[config.mk]
export PLATFORM = asap7
export DESIGN_NAME = fetch_redirect_unit
export DESIGN_NICKNAME = d
export VERILOG_FILES = /design/src/rtl/fetch_redirect_unit.sv
export SDC_FILE = /design/constraint.sdc
export NUM_CORES = 1
export LEC_CHECK = 0
export ABC_AREA = 1
export BUFFER_PORTS_ARGS = -buffer_cell BUFx2_ASAP7_75t_R
export CAP_MARGIN = 40
export CELL_PAD_IN_SITES_DETAIL_PLACEMENT = 0
export CELL_PAD_IN_SITES_GLOBAL_PLACEMENT = 1
export CORE_MARGIN = 1
export CORE_UTILIZATION = 47
export CORNER = TC
export DETAILED_ROUTE_END_ITERATION = 7
export PLACE_DENSITY = 0.85
export SLEW_MARGIN = 20
export SYNTH_ARGS = -nofsm -noshare
export SYNTH_HDL_FRONTEND = slang
export SYNTH_SLANG_ARGS = --single-unit
[constraint.sdc]
# times in ps, capacitances in fF
create_clock -name clk -period 465 [get_ports clk]
set_input_delay 46.5 -clock clk [delete_from_list [all_inputs] [get_ports clk]]
set_output_delay 46.5 -clock clk [all_outputs]
set_load 0.5 [all_outputs]
[src/rtl/fetch_redirect_unit.sv]
// IF stage: owns pc_F, issues in-order imem fetches, buffers responses
// and drives the IF/ID register; a taken decode redirect flushes wrong-path work.
module fetch_redirect_unit #(
  parameter logic [31:0] RESET_PC        = 32'h0000_0000,
  parameter int          FQ_DEPTH        = 2,
  parameter int          MAX_OUTSTANDING = 2
) (
  input  logic        clk,
  input  logic        rst,
  input  logic        PC_src_D,
  input  logic [31:0] PC_Target_D,
  input  logic        stall_D,
  output logic        imem_req_valid,
  input  logic        imem_req_ready,
  output logic [31:0] imem_req_addr,
  input  logic        imem_rsp_valid,
  input  logic [31:0] imem_rsp_data,
  output logic [31:0] instr_D,
  output logic [31:0] PC_D,
  output logic [31:0] PC_plus4_D,
  output logic        valid_D
);

  localparam logic [31:0] NOP = 32'h0000_0013;
  localparam int TAW = (MAX_OUTSTANDING > 1) ? $clog2(MAX_OUTSTANDING) : 1;
  localparam int OCW = $clog2(MAX_OUTSTANDING + 1);
  localparam int FAW = $clog2(FQ_DEPTH);
  localparam int FCW = $clog2(FQ_DEPTH + 1);
  localparam int SW  = ((OCW > FCW) ? OCW : FCW) + 1;
  localparam logic [TAW-1:0] TAG_LAST = TAW'(MAX_OUTSTANDING - 1);
  localparam logic [OCW-1:0] OUT_MAX  = OCW'(MAX_OUTSTANDING);
  localparam logic [SW-1:0]  FQ_CAP   = SW'(FQ_DEPTH);

  logic [31:0]    pc_f;
  logic           epoch;

  logic [31:0]    tag_pc [MAX_OUTSTANDING];
  logic           tag_ep [MAX_OUTSTANDING];
  logic [TAW-1:0] tag_wr;
  logic [TAW-1:0] tag_rd;
  logic [OCW-1:0] out_cnt;
  logic [OCW-1:0] cur_cnt;

  logic [31:0]    fq_pc  [FQ_DEPTH];
  logic [31:0]    fq_ins [FQ_DEPTH];
  logic [FAW-1:0] fq_wr;
  logic [FAW-1:0] fq_rd;
  logic [FCW-1:0] fq_cnt;

  logic           redirect;
  logic           issue;
  logic           rsp_pop;
  logic           rsp_cur;
  logic           rsp_live;
  logic           load;
  logic           use_head;
  logic           bypass;
  logic           fq_push;
  logic [SW-1:0]  credit;
  logic [31:0]    rsp_pc;

  // Redirect, issue credit, response routing and IF/ID source select.
  always_comb begin
    redirect       = PC_src_D && valid_D && !stall_D;
    rsp_pop        = imem_rsp_valid && (out_cnt != '0);
    rsp_cur        = rsp_pop && (tag_ep[tag_rd] == epoch);
    rsp_live       = rsp_cur && !redirect;
    rsp_pc         = tag_pc[tag_rd];
    credit         = SW'(cur_cnt) + SW'(fq_cnt);
    imem_req_valid = !rst && !redirect
                     && (out_cnt < OUT_MAX)
                     && (credit < FQ_CAP);
    imem_req_addr  = pc_f;
    issue          = imem_req_valid && imem_req_ready;
    load           = !stall_D && !redirect;
    use_head       = load && (fq_cnt != '0);
    bypass         = load && (fq_cnt == '0) && rsp_live;
    fq_push        = rsp_live && !bypass;
  end

  // Fetch PC and epoch: restart at the aligned target on redirect.
  always_ff @(posedge clk) begin
    if (rst) begin
      pc_f  <= RESET_PC;
      epoch <= 1'b0;
    end else if (redirect) begin
      pc_f  <= PC_Target_D & ~32'd3;
      epoch <= !epoch;
    end else if (issue) begin
      pc_f  <= pc_f + 32'd4;
    end
  end

  // Tag FIFO pointers and in-flight counters; tags survive redirects.
  always_ff @(posedge clk) begin
    if (rst) begin
      tag_wr  <= '0;
      tag_rd  <= '0;
      out_cnt <= '0;
      cur_cnt <= '0;
    end else begin
      if (issue)
        tag_wr <= (tag_wr == TAG_LAST) ? '0 : tag_wr + 1'b1;
      if (rsp_pop)
        tag_rd <= (tag_rd == TAG_LAST) ? '0 : tag_rd + 1'b1;
      if (issue && !rsp_pop)
        out_cnt <= out_cnt + 1'b1;
      else if (!issue && rsp_pop)
        out_cnt <= out_cnt - 1'b1;
      if (redirect)
        cur_cnt <= '0;
      else if (issue && !rsp_cur)
        cur_cnt <= cur_cnt + 1'b1;
      else if (!issue && rsp_cur)
        cur_cnt <= cur_cnt - 1'b1;
    end
  end

  // Tag storage: address and epoch of each accepted request.
  always_ff @(posedge clk) begin
    if (issue) begin
      tag_pc[tag_wr] <= pc_f;
      tag_ep[tag_wr] <= epoch;
    end
  end

  // Fetch queue control: emptied on reset or redirect.
  always_ff @(posedge clk) begin
    if (rst || redirect) begin
      fq_wr  <= '0;
      fq_rd  <= '0;
      fq_cnt <= '0;
    end else begin
      if (fq_push)
        fq_wr <= fq_wr + 1'b1;
      if (use_head)
        fq_rd <= fq_rd + 1'b1;
      if (fq_push && !use_head)
        fq_cnt <= fq_cnt + 1'b1;
      else if (!fq_push && use_head)
        fq_cnt <= fq_cnt - 1'b1;
    end
  end

  // Fetch queue storage: current-epoch responses not bypassed.
  always_ff @(posedge clk) begin
    if (fq_push) begin
      fq_pc[fq_wr]  <= rsp_pc;
      fq_ins[fq_wr] <= imem_rsp_data;
    end
  end

  // IF/ID register: queue head first, else bypass, else bubble.
  always_ff @(posedge clk) begin
    if (rst || redirect) begin
      valid_D    <= 1'b0;
      instr_D    <= NOP;
      PC_D       <= 32'd0;
      PC_plus4_D <= 32'd4;
    end else if (use_head) begin
      valid_D    <= 1'b1;
      instr_D    <= fq_ins[fq_rd];
      PC_D       <= fq_pc[fq_rd];
      PC_plus4_D <= fq_pc[fq_rd] + 32'd4;
    end else if (bypass) begin
      valid_D    <= 1'b1;
      instr_D    <= imem_rsp_data;
      PC_D       <= rsp_pc;
      PC_plus4_D <= rsp_pc + 32'd4;
    end else if (load) begin
      valid_D    <= 1'b0;
      instr_D    <= NOP;
    end
  end

endmodule
After elaboration in Yosys (flattened, before gate mapping):

Memories as Yosys holds them, arrays and structs flattened. A register that Yosys moved wholly into a read port is not among the register bits.
Cells that the tools add are included.

* bitwise operators: 0
* divide/modulo/power cells: 0
* equal/unequal tests: 1
* magnitude comparators: 2
* add/subtract/negate cells: 14
* mux-type cells: 32
* shift-type cells: 0
* reductions and logical operators: 41
* multipliers: 0

Operators with widths (number)
* $mux W32: 9
* $add A32 B3 Y32 const B: 3
* $logic_and A1 B1 Y1: 20
* $mux W1: 17
* $reduce_bool A2 Y1: 7
* $mux W2: 6
* $logic_not A1 Y1: 10
* $add A2 B1 Y2 const B: 3
* $sub A2 B1 Y2 const B: 3
* $add A1 B1 Y1 const B: 4
* $add A2 B2 Y3: 1
* $lt A3 B2 Y1 const B: 1
* $reduce_bool A3 Y1: 1
* $logic_not A2 Y1: 1
* $lt A2 B2 Y1 const B: 1
* $reduce_or A2 Y1: 1
* $eq A1 B1 Y1: 1
* $logic_or A1 B1 Y1: 1

* input port bits: 70
* logic and storage cells: 108
* output and inout port bits: 130
* bits in latches: 0
* memory bits (read-only): 0
* RAM bits: 194
* bits in registers: 140
* memories kept: 4

Memories
* fq_ins: depth 2, bits a word 32, read ports 1, clocked after memory_dff 1, wr ports 1, line 45 `logic [31:0] fq_ins [FQ_DEPTH];`
* fq_pc: depth 2, bits a word 32, read ports 1, clocked after memory_dff 1, wr ports 1, line 44 `logic [31:0] fq_pc [FQ_DEPTH];`
* tag_pc: depth 2, bits a word 32, read ports 1, clocked after memory_dff 1, wr ports 1, line 37 `logic [31:0] tag_pc [MAX_OUTSTANDING];`
* tag_ep: depth 2, bits a word 1, read ports 1, clocked after memory_dff 1, wr ports 1, line 38 `logic tag_ep [MAX_OUTSTANDING];`

Logic depth before layout (Yosys ltp):

Gate-level depths: netlist (run 1).

* word-level depth: 12
* gate-level depth with buffers: 15
* depth with buffers taken out: 13

Least setup slack after synthesis (run 1):

No wires, ideal clock.

* path kind: reg-to-reg
* from: register (tool-made name)
* to: register PC_plus4_D[26]
* buffers on the path: 3
* arrival time: 331.8 ps
* stages on the path, launching flop included: 13
* clock period less this slack: 352.1 ps
* slack: 112.9 ps
* data required time: 444.7 ps
* setup time: 20.3 ps
* cells stage by stage: DFFHQNx1 -> BUFx3 -> BUFx3 -> BUFx3 -> OAI21x1 -> OAI21x1 -> NAND2x1 -> NOR2x1 -> NAND2x1 -> NOR2x1 -> NAND3x1 -> OAI21x1 -> NOR2x2

RTL lines
* end signal, assigned: line 164 `PC_plus4_D <= fq_pc[fq_rd] + 32'd4;`
* end signal, assigned: line 169 `PC_plus4_D <= rsp_pc + 32'd4;`
* end, declared: line 20 `output logic [31:0] PC_plus4_D,`

Worst setup path after layout (run 1):

* from: register fq_cnt[1]
* to: register PC_plus4_D[5]

* word-level cells in the longest chain between the ends: 4
* elaborated cells on any way between the ends: 7
* those cells by class: mux (1); reduce/logical (6)

RTL lines
* start, declared: line 48 `logic [FCW-1:0] fq_cnt;`
* start signal, assigned: line 139 `fq_cnt <= fq_cnt + 1'b1;`
* start signal, assigned: line 141 `fq_cnt <= fq_cnt - 1'b1;`
* $logic_not A2 Y1: line 77 `bypass = load && (fq_cnt == '0) && rsp_live;`
* $logic_and A1 B1 Y1 (2 in a row): line 77
* $reduce_bool A2 Y1 (no source line)

Several ways; a longest one is shown, not always the timed one.
A chain may end at the register's enable or synchronous reset.

==> metrics.md, run 1 <==
| Metric | Value |
|---|---|
| Sw Ratio | 37.65% |
| WP data required | between 500 and 600 ps |
| Layout cell share with drive strength beyond 1 | between 20 and 30% |
| Post-layout min period | about 430 ps |
| WHS Endpoint | imem_req_addr[7] |
| Status | complete, no violations |
| Register area share after synthesis | between 30% and 40% |
| P&R area growth vs syn | 11.35% |
| CP max FO | 46 |
| First-pass GRT wire length | 7958 um |
| Via count | roughly 17,000 |
| Routed vias/inst | roughly 7.0 |
| Final hold vios | 0 |
| Maximum clock frequency | 2.315 GHz |
| H-tree depth | 1 |
| Post-synthesis async set-or-reset flop share | 0% |
| Worst path most repeated cell | OA21x2 |
| CP max stage delay | roughly 68 ps |
| Tot Pwr | slightly above 4 mW |
| Reg2Reg Launch Point | fq_cnt[1] |
| Port Buf Inserts | 191 |
| CP Depth | 7 |
| Area of the core | 518.1 sq um |
| Terminus of the critical flop-to-flop path | PC_plus4_D[5] |
| Syn avg cell area | between 0.1 and 0.15 sq um |
| Final WL | around 5000 um |
| Leak Pwr | roughly 250 nW |
| Logic pwr share | 45.8% |
| Hold Path Stages | 4 |
| Slew Viols, Final | 0 |
| ANT nets after route | 0 |
| Switching pwr | 1.548 mW |
| Row Count | 84 |
| Longest Clk Path Bufs | 3 |
| RSZ-0062 raised after global routing | false |
| Pin count of the biggest net entering global routing | between 90 and 100 |
| Period utilisation layout | ~93% |
| Die Span Y | 24.91 um |
| Power Internal | 2.564 mW |
| CTS Root Cell | BUFx8 |
| Routed WL per cell | 2.043 um |
| Clk pwr share | 14.8% |
| Worst Hold Margin | about 6.2 ps |
| Setup TNS Final | 0 ps |
| Vias in the first global route | 15,929 |
| Buffer and inverter count on the worst path | 2 |
| Hold_sp | PC_Target_D[7] |
| Worst slew margin | between 30% and 40% |
| Postcts setup bufs | 0 |
| CTS tree | done |
| Starting Density | between 40% and 50% |
| Power per Cell Area | ~15,000 nW/um^2 |
| Iteration-0 DRC Markers | 260 |
| Flops & latches, synth | roughly 320 |
| Final Skew | between 9 and 10 ps |
| Die W | between 20 and 25 um |
| Die ar. | 620.5 sq um |
| Commonest non-fill, non-tap cell in the layout | DFFHQNx1 |
| DRC | 0 |
| Max Cap Viol | 0 |
| Maximum VDD drop | 0.004298 V |
| Final HPWL from detailed placement | approximately 3600 um |
| Critical-path cell list | AND2x4, NOR2x2, INVx3, NAND2x1, BUFx3, OA21x2, OA21x2 |
| Netlist cell types | 38 |
| Critical path capture point type | register |
| TritonCTS Buffers | 19 |
| Delay-heaviest family, CP | simple AND/OR/NAND/NOR gates |
| Io pins | 200 |
| Post-Syn Area | roughly 250 sq um |
| Routability cong. | about 0.56 |
| Gr usage total | 9.631% |
| Clk slew on worst S/H paths | roughly 19 ps |
| Clock Latency Late Sink | approximately 90 ps |
| Drt first pass iters | 4 |
| Worst R2R Setup Slack | 33 ps |
| Critical path startpoint category | register |
| Final setup violating endpoints | 0 |
| Commonest non-fill, non-tap cells in the layout | 320 x DFFHQNx1, 319 x NOR2x1, 293 x BUFx2 |
| Seq pwr share | roughly two fifths |
| R2r worst-path depth | 7 |
| Number of diodes | 0 |
| Worst Tran Pin Value | ~200 ps |
| # clock sinks | between 300 and 400 |
| HP Class | input pin to register |
| Ys Warns | 1 |
| WP data arrival | about 500 ps |
| Syn Inst Count | a little over 2,000 |
| Top_reg_cell synth | DFFHQNx1 |
| CP Class | register to register |
| Slowest stage cell, crit path | BUFx3 |
| Nets@finish | ~2,300 |
| Global route total overflow | 0 |
[power groups by stage]
| stage | logic (mW) | registers [mW] | clock network [mW] |
|---|---|---|---|
| 6_report | 1.88 | 1.62 | 0.608 |
| 4_1_cts | 1.89 | 1.62 | 0.615 |
| 3_5_place_dp | 1.87 | 1.65 | 0 |
| 3_3_place_gp | 1.85 | 1.65 | 0 |
| 5_1_grt | 1.99 | 1.64 | 0.639 |
| 2_1_floorplan | 1.61 | 1.63 | 0 |
[state kept, by name, summed over array words and instances, names as in the netlist, 2 cells and up, named ones only]
register       flops
fq_ins            64
fq_pc             60
tag_pc            60
instr_D           32
PC_D              30
PC_plus4_D        30
imem_req_addr     30
cur_cnt            2
fq_cnt             2
out_cnt            2
tag_ep             2
[cell usage after synthesis, types with 5 or more instances]
cell	n	area, sq um
OA21x2	96	9.798
AOI21x1	69	8.048
INVx1	218	9.535
AOI211x1	12	2.100
DFFHQNx1	322	93.90
OAI21x1	125	14.58
NOR2x2	13	1.895
NOR2x1	319	27.91
OR2x2	45	3.937
AND3x1	31	2.712
NAND2x1	235	20.56
NAND3x1	8	1.283
BUFx2	113	8.238
AOI22x1	5	0.7290
NAND2x2	8	1.166
AND2x2	87	7.611
XOR2x2	17	2.726
AO32x1	29	3.383
AO21x1	235	20.56
BUFx3	10	0.8748
OR3x1	13	1.137
[worst register-to-register path: cells and delay by family, from the launching register on]
family | cells | stage delay (ps)
AO/OA/AOI/OAI | 2 | 99
buffers and inverters | 2 | 112
flip-flops | 1 | 67
AND/OR/NAND/NOR | 3 | 136
[what timing repair did]
action | 4_1_cts | 5_1_grt
gates resized for setup | 0 | 0
hold endpoints to repair | 98 | 0
hold buffers | 98 | 0
[through the flow]
| stage | instance area, sq um | setup slack [ps] | cells | util, % |
|---|---|---|---|---|
| 2_1_floorplan | 246.9 | 112.9 | 2045 | - |
| 3_3_place_gp | 260.1 | 34.52 | 2311 | 50.21 |
| 3_5_place_dp | 260.1 | 32.33 | 2311 | 50.21 |
| 4_1_cts | 274.7 | 42.59 | 2441 | 53.03 |
| 5_1_grt | 274.7 | 23.34 | 2441 | 53.03 |
| 6_report | 274.7 | 33.13 | 2441 | 53.03 |
[cells by family after synthesis]
family | Yosys count | synth area share, %
compound gates | 581 | 24.58
xor+xnor | 21 | 1.377
buf+inv | 348 | 7.896
flops | 322 | 38.06
other cells | 1 | 0.01773
simple gates | 767 | 28.07
[how the worst max path moves through the flow]
stage,start,endpoint,slack (ps)
after detailed placement,stall_D,PC_plus4_D[20],32
after CTS,fq_cnt[1],PC_plus4_D[27],43
after global routing,fq_cnt[1],PC_plus4_D[27],23
after global placement,stall_D,PC_plus4_D[20],35
after floorplan,register,PC_plus4_D[26],113
final,fq_cnt[1],PC_plus4_D[5],33
[final cells by class]
type                       count  area (sq um)
multi-input combinational   1369         133.3
tie                            6        0.2624
fill                        2691         243.4
timing repair buffer         324         25.18
tap                          168         4.899
sequential                   322         93.92
clock buffer                  29         7.144
inverter                     220         9.710
clock inverter                 3        0.2916
[metal layers]
layer	wire length [um]	global-route usage, %	vias up
M7	0	0	-
M5	124	1.423	0
M4	398	2.034	121
M1	-	-	6950
M6	0	0	0
M2	2193	24.72	9199
M3	2271	18.70	791
No activity file was read; power rests on OpenSTA's default activity.
==> run 2: changes to the inputs <==
Settings changed: CORE_UTILIZATION 47 to 50, PLACE_DENSITY 0.85 to 0.9.
Clock period 465 ps to 500 ps, I/O delays scaled along.
==> run 2 against run 1 <==
  * Routed wire length is 0.50% lower
  * Non-clock buffer count is 1 lower
  * Maximum frequency is 0.71% lower
  * Clock skew is 0.11 ps lower
  * Clock power is 6.6% lower
  * Count of clock-buffer cells in the layout stayed put
  * Sequential cell count stayed put
  * Hold slack worse by 2.7 ps
  * Power is 7.1% lower
  * Worst setup slack better by 32 ps
  * Sequential share of layout area hardly changed
  * Critical path depth is 6 higher
  * Critical path type unchanged
  * Critical endpoint is now PC_plus4_D[15]
  * Largest cell class unchanged
  * Largest power group unchanged
  * Highest routed layer unchanged
==> metrics.md, run 2 (synthesis results as in run 1) <==
| Metric | Value |
|---|---|
| Status | complete, no violations |
| H-tree depth | 1 |
| Critical path startpoint category | register |
| Die Span Y | between 20 and 25 um |
| Via count | 16,947 |
| Critical path capture point type | register |
| Final HPWL from detailed placement | roughly 3600 um |
| Post-route insts no fill | ~2,400 |
| Clk slew on worst S/H paths | ~16 ps |
| CTS tree | done |
| Max Cap Viol | 0 |
| Final WL | a little under 5000 um |
| Worst Tran Pin Value | between 150 and 200 ps |
| First-pass GRT wire length | just under 8000 um |
| HP Class | input pin to register |
| CTS Root Cell | BUFx8 |
| Power per Cell Area | approximately 14,000 nW/um^2 |
| Util after Layout | between 50% and 60% |
| Pre-CTS setup slack | ~65 ps |
| # clock sinks | about 320 |
| Maximum clock frequency | 2.299 GHz |
| ANT nets after route | 0 |
| Final setup violating endpoints | 0 |
| Longest Clk Path Bufs | 3 |
| Final hold vios | 0 |
| Routability cong. | 0.5704 |
| Post-CTS Hold Fix Bufs | 73 |
| Commonest non-fill, non-tap cells in the layout | 320 x DFFHQNx1, 319 x NOR2x1, 288 x BUFx2 |
| Postcts setup bufs | 0 |
| Global route total overflow | 0 |
| WP data required | 570 ps |
| Final Cell Area | between 200 and 300 sq um |
| CP max FO | 74 |
| Layout cell share with drive strength beyond 1 | between 20% and 30% |
| Maximum VDD drop | between 0.004 and 0.005 V |
| Routed vias/inst | between 6 and 7 |
| Number of diodes | 0 |
| Iteration-0 DRC Markers | roughly 340 |
| Fin worst setup slack | between 60 and 70 ps |
| Slew Viols, Final | 0 |
| Gr usage total | about a tenth |
| Period utilisation layout | between 80% and 90% |
| Area after DPL | 259.9 sq um |
| Leak Pwr | about 250 nW |
| Commonest non-fill, non-tap cell in the layout | DFFHQNx1 |
| Io pins | 200 |
| Nets@finish | 2,331 |
| Post-Place Cells | around 2,300 |
| Worst Hold Margin | around 3.5 ps |
| Port Buf Inserts | approximately 190 |
| Routed WL per cell | between 2 and 2.5 um |
| Area of the core | between 400 and 500 sq um |
| Post-layout min period | around 430 ps |
| Post-cts resize count | 0 |
| Most flops, register | fq_ins |
| Starting Density | 50.95% |
| Row Count | ~80 |
| P&R area growth vs syn | 11.21% |
| Vias in the first global route | approximately 16,000 |
| Die W | approximately 24 um |
| DRC | 0 |
| RSZ-0062 raised after global routing | false |
| Pin count of the biggest net entering global routing | 75 |
| Biggest regs | fq_ins x64, fq_pc x60, tag_pc x60 |
| Setup TNS Final | 0 ps |
| Final Skew | roughly 9.6 ps |
| CP Class | register to register |
| TritonCTS Buffers | 19 |
| Largest register FFs | between 60 and 70 |
| Worst slew margin | a little over two fifths |
| Die ar. | 586.2 sq um |
| WP data arrival | between 500 and 600 ps |
| Clock Latency Late Sink | between 90 and 100 ps |
| Drt first pass iters | 4 |
| Tot Pwr | ~3.8 mW |
-- run 2: cell count changes in the layout (fill, tap and decap cells not counted), sizes merged --
cell  delta
BUF      -1
-- run 2: power breakdown --
part	switching, mW	leakage, nW	internal [mW]
clock network	0.266	11.4	0.302
logic	0.968	166	0.776
registers	0.201	72.1	1.31
-- run 2: area by class of cell --
type                            instances  area [sq um]
Clock inverter                          3        0.2624
Fill cell                            2526         209.8
Multi-Input combinational cell       1369         133.3
Sequential cell                       322         93.92
Inverter                              220         9.710
Tap cell                              162         4.724
Tie cell                                6        0.2624
Clock buffer                           29         7.232
Timing Repair Buffer                  323         24.96
-- run 2: final timing paths --
path / endpoint / slack (ps) / startpoint / cells past startpoint
min: imem_req_addr[5] / 4 / PC_Target_D[5] / 4
max reg2reg: PC_plus4_D[15] / 65 / register / 13
min reg2reg: fq_pc[0][6] / 53 / fq_pc[0][6] / 1
max: PC_plus4_D[15] / 65 / register / 13
-- run 2: worst max-delay path, cell delays in order, from the launching register on --
cell and delay, ps:
DFFHQNx2 67, BUFx10 42, NAND2x1 39, INVx1 17
NOR2x1 21, OAI21x1 16, NAND2x1 30, NAND2x1 23
NOR2x1 28, NAND2x1 19, NOR2x2 23, INVx1 18
OR2x2 26, AOI21x1 11
-- run 2: metal layers --
layer	vias to the layer above	global-route usage (%)	wire (um)
M7	-	0	0
M6	0	0	0
M1	6947	-	-
M5	0	1.534	118
M3	800	19.76	2304
M2	9088	25.38	2113
M4	112	2.171	426
==> run 3: changes to the inputs <==
Settings changed: MAX_ROUTING_LAYER set to M5, SLEW_MARGIN 20 to unset.
==> run 3 against run 2 <==
  * Clock power rose by 2%
  * Routed wire length is 0.32% higher
  * Die area did not move
  * Combinational power hardly changed
  * Core utilization shrank 0.11 points
  * Sequential cell count did not move
  * Largest power group unchanged
==> metrics.md, run 3 (synthesis results as in run 1) <==
| Metric | Value |
|---|---|
| Period utilisation layout | about nine tenths |
| Logic pwr share | around 46% |
| Clk pwr share | 15.1% |
| Worst Tran Pin Value | approximately 190 ps |
| Worst path most repeated cell | NAND2x1 |
| RSZ-0062 raised after global routing | false |
| P&R area growth vs syn | 10.99% |
| CTS Root Cell | BUFx8 |
| TritonCTS Buffers | 19 |
| Pin count of the biggest net entering global routing | 92 |
| Power per Cell Area | roughly 14,000 nW/um^2 |
| Seq pwr share | 39.3% |
| Longest Clk Path Bufs | 3 |
| Die ar. | roughly 590 sq um |
| Routed vias/inst | approximately 7 |
| Final WL | ~5000 um |
| Final HPWL from detailed placement | 3539 um |
| Power Internal | ~2.4 mW |
| Util after Layout | between 50% and 60% |
| CTS tree | done |
| Area of the core | a little under 500 sq um |
| Io pins | 200 |
| Critical path startpoint category | register |
| Largest register FFs | 64 |
| Max Cap Viol | 0 |
| Final Skew | 7.557 ps |
| CP max stage delay | approximately 67 ps |
| Most flops, register | fq_ins |
| Slew Viols, Final | 0 |
| Clock Latency Late Sink | 88 ps |
| M3 routed WL | around 2300 um |
| Setup TNS Final | 0 ps |
| Via count | 17,072 |
| Global route total overflow | 0 |
| Leak Pwr | ~250 nW |
| DRC | 0 |
| Status | complete, no violations |
| Die Span Y | between 20 and 25 um |
| Port Buf Inserts | around 190 |
| Worst R2R Setup Slack | slightly above 50 ps |
| Slowest stage cell, crit path | DFFHQNx2 |
| Routability cong. | about 0.62 |
| Biggest regs | fq_ins x64, fq_pc x60, tag_pc x60 |
| Drt first pass iters | 4 |
| Nets@finish | roughly 2,300 |
| Worst slew margin | a little over two fifths |
| Vias in the first global route | roughly 16,000 |
| Delay-heaviest family, CP | simple AND/OR/NAND/NOR gates |
| CP Class | register to register |
| Critical-path cell list | BUFx10, NAND2x1, INVx1, NOR2x1, OAI21x1, NAND2x1, NAND2x1, NOR2x1, NAND2x1, NOR2x2, INVx1, OR2x2, AOI21x1 |
| CP max FO | 74 |
| Critical path capture point type | register |
| Multi-input logic area | between 100 and 150 sq um |
| ANT nets after route | 0 |
| Tot Pwr | approximately 3.8 mW |
| Commonest non-fill, non-tap cells in the layout | 320 x DFFHQNx1, 319 x NOR2x1, 279 x BUFx2 |
| HP Class | input pin to register |
| Row Count | 81 |
| Worst Hold Margin | between 4 and 5 ps |
| Layout cell share with drive strength beyond 1 | roughly 28% |
| Commonest non-fill, non-tap cell in the layout | DFFHQNx1 |
| M2 Routed Length | 2131 um |
| Starting Density | about half |
| H-tree depth | 1 |
| Final setup violating endpoints | 0 |
| # clock sinks | between 300 and 400 |
| Buffer and inverter count on the worst path | 3 |
| Gr usage total | 13.18% |
| Die W | ~24 um |
| Clk slew on worst S/H paths | 17 ps |
| Sw Ratio | ~38% |
| Maximum VDD drop | between 0.005 and 0.006 V |
| WP data arrival | between 500 and 600 ps |
| Final hold vios | 0 |
| Maximum clock frequency | about 2.2 GHz |
| Number of diodes | 0 |
| Iteration-0 DRC Markers | between 200 and 300 |
| Post-layout min period | around 450 ps |
| WP data required | 566 ps |
| First-pass GRT wire length | ~7900 um |
| Switching pwr | around 1.4 mW |
| M4 wire len | about 380 um |
| Routed WL per cell | 2.054 um |
| Reg area | 93.92 sq um |
| # fillers | approximately 2,600 |
run 3: cell types whose count changed in the layout (fill, tap and decap cells not counted), sizes merged:
cell  change
BUF      -11
INV       +1
run 3: stage by stage:
stage	instances	instance area [sq um]	setup slack, ps
after floorplan	2045	246.9	147.9
after global placement	2305	259.8	66.72
after detailed placement	2305	259.8	63.50
after CTS	2415	273.2	70.63
after global routing	2424	273.8	51.06
final	2424	273.8	50.61
run 3: cell type report:
type	count	area share [%]
well taps	162	1.725
tie cells	6	0.09585
clock buffers	28	2.678
flip-flops and latches	322	34.30
multi-input cells	1369	48.68
repair buffers	313	8.839
clock inverters	4	0.1331
inverters	220	3.546
run 3: worst min-delay path, stage by stage:
cell	delay (ps)
BUFx2	14
OAI21x1	16
OA21x2	28
run 3: final timing paths:
path,cells past startpoint,to,from
setup / recovery,13,PC_plus4_D[15],register
hold / removal,3,register,imem_rsp_valid
setup reg to reg,13,PC_plus4_D[15],register
hold reg to reg,1,fq_pc[0][6],fq_pc[0][6]
run 3: layer usage:
metal	global-route usage (%)	up-vias	share of wire, %
M3	19.81	824	47
M1	-	6927	-
M5	1.914	0	2.9
M6	-	0	0
M7	-	-	0
M2	25.65	9205	43
M4	1.873	116	7.7
run 3: timing repair:
item | 4_1_cts | 5_1_grt
gates resized for setup | 0 | 0
hold endpoints to repair | 85 | 10
setup buffers | 0 | 0
hold buffers | 78 | 9
run 3: power by group through the flow:
stage	Combinational [mW]	Clock [mW]	Sequential, mW
final	1.75	0.579	1.51
after global routing	1.85	0.606	1.53
after CTS	1.75	0.585	1.51
after detailed placement	1.74	0	1.54
after global placement	1.72	0	1.53
after floorplan	1.50	0	1.52
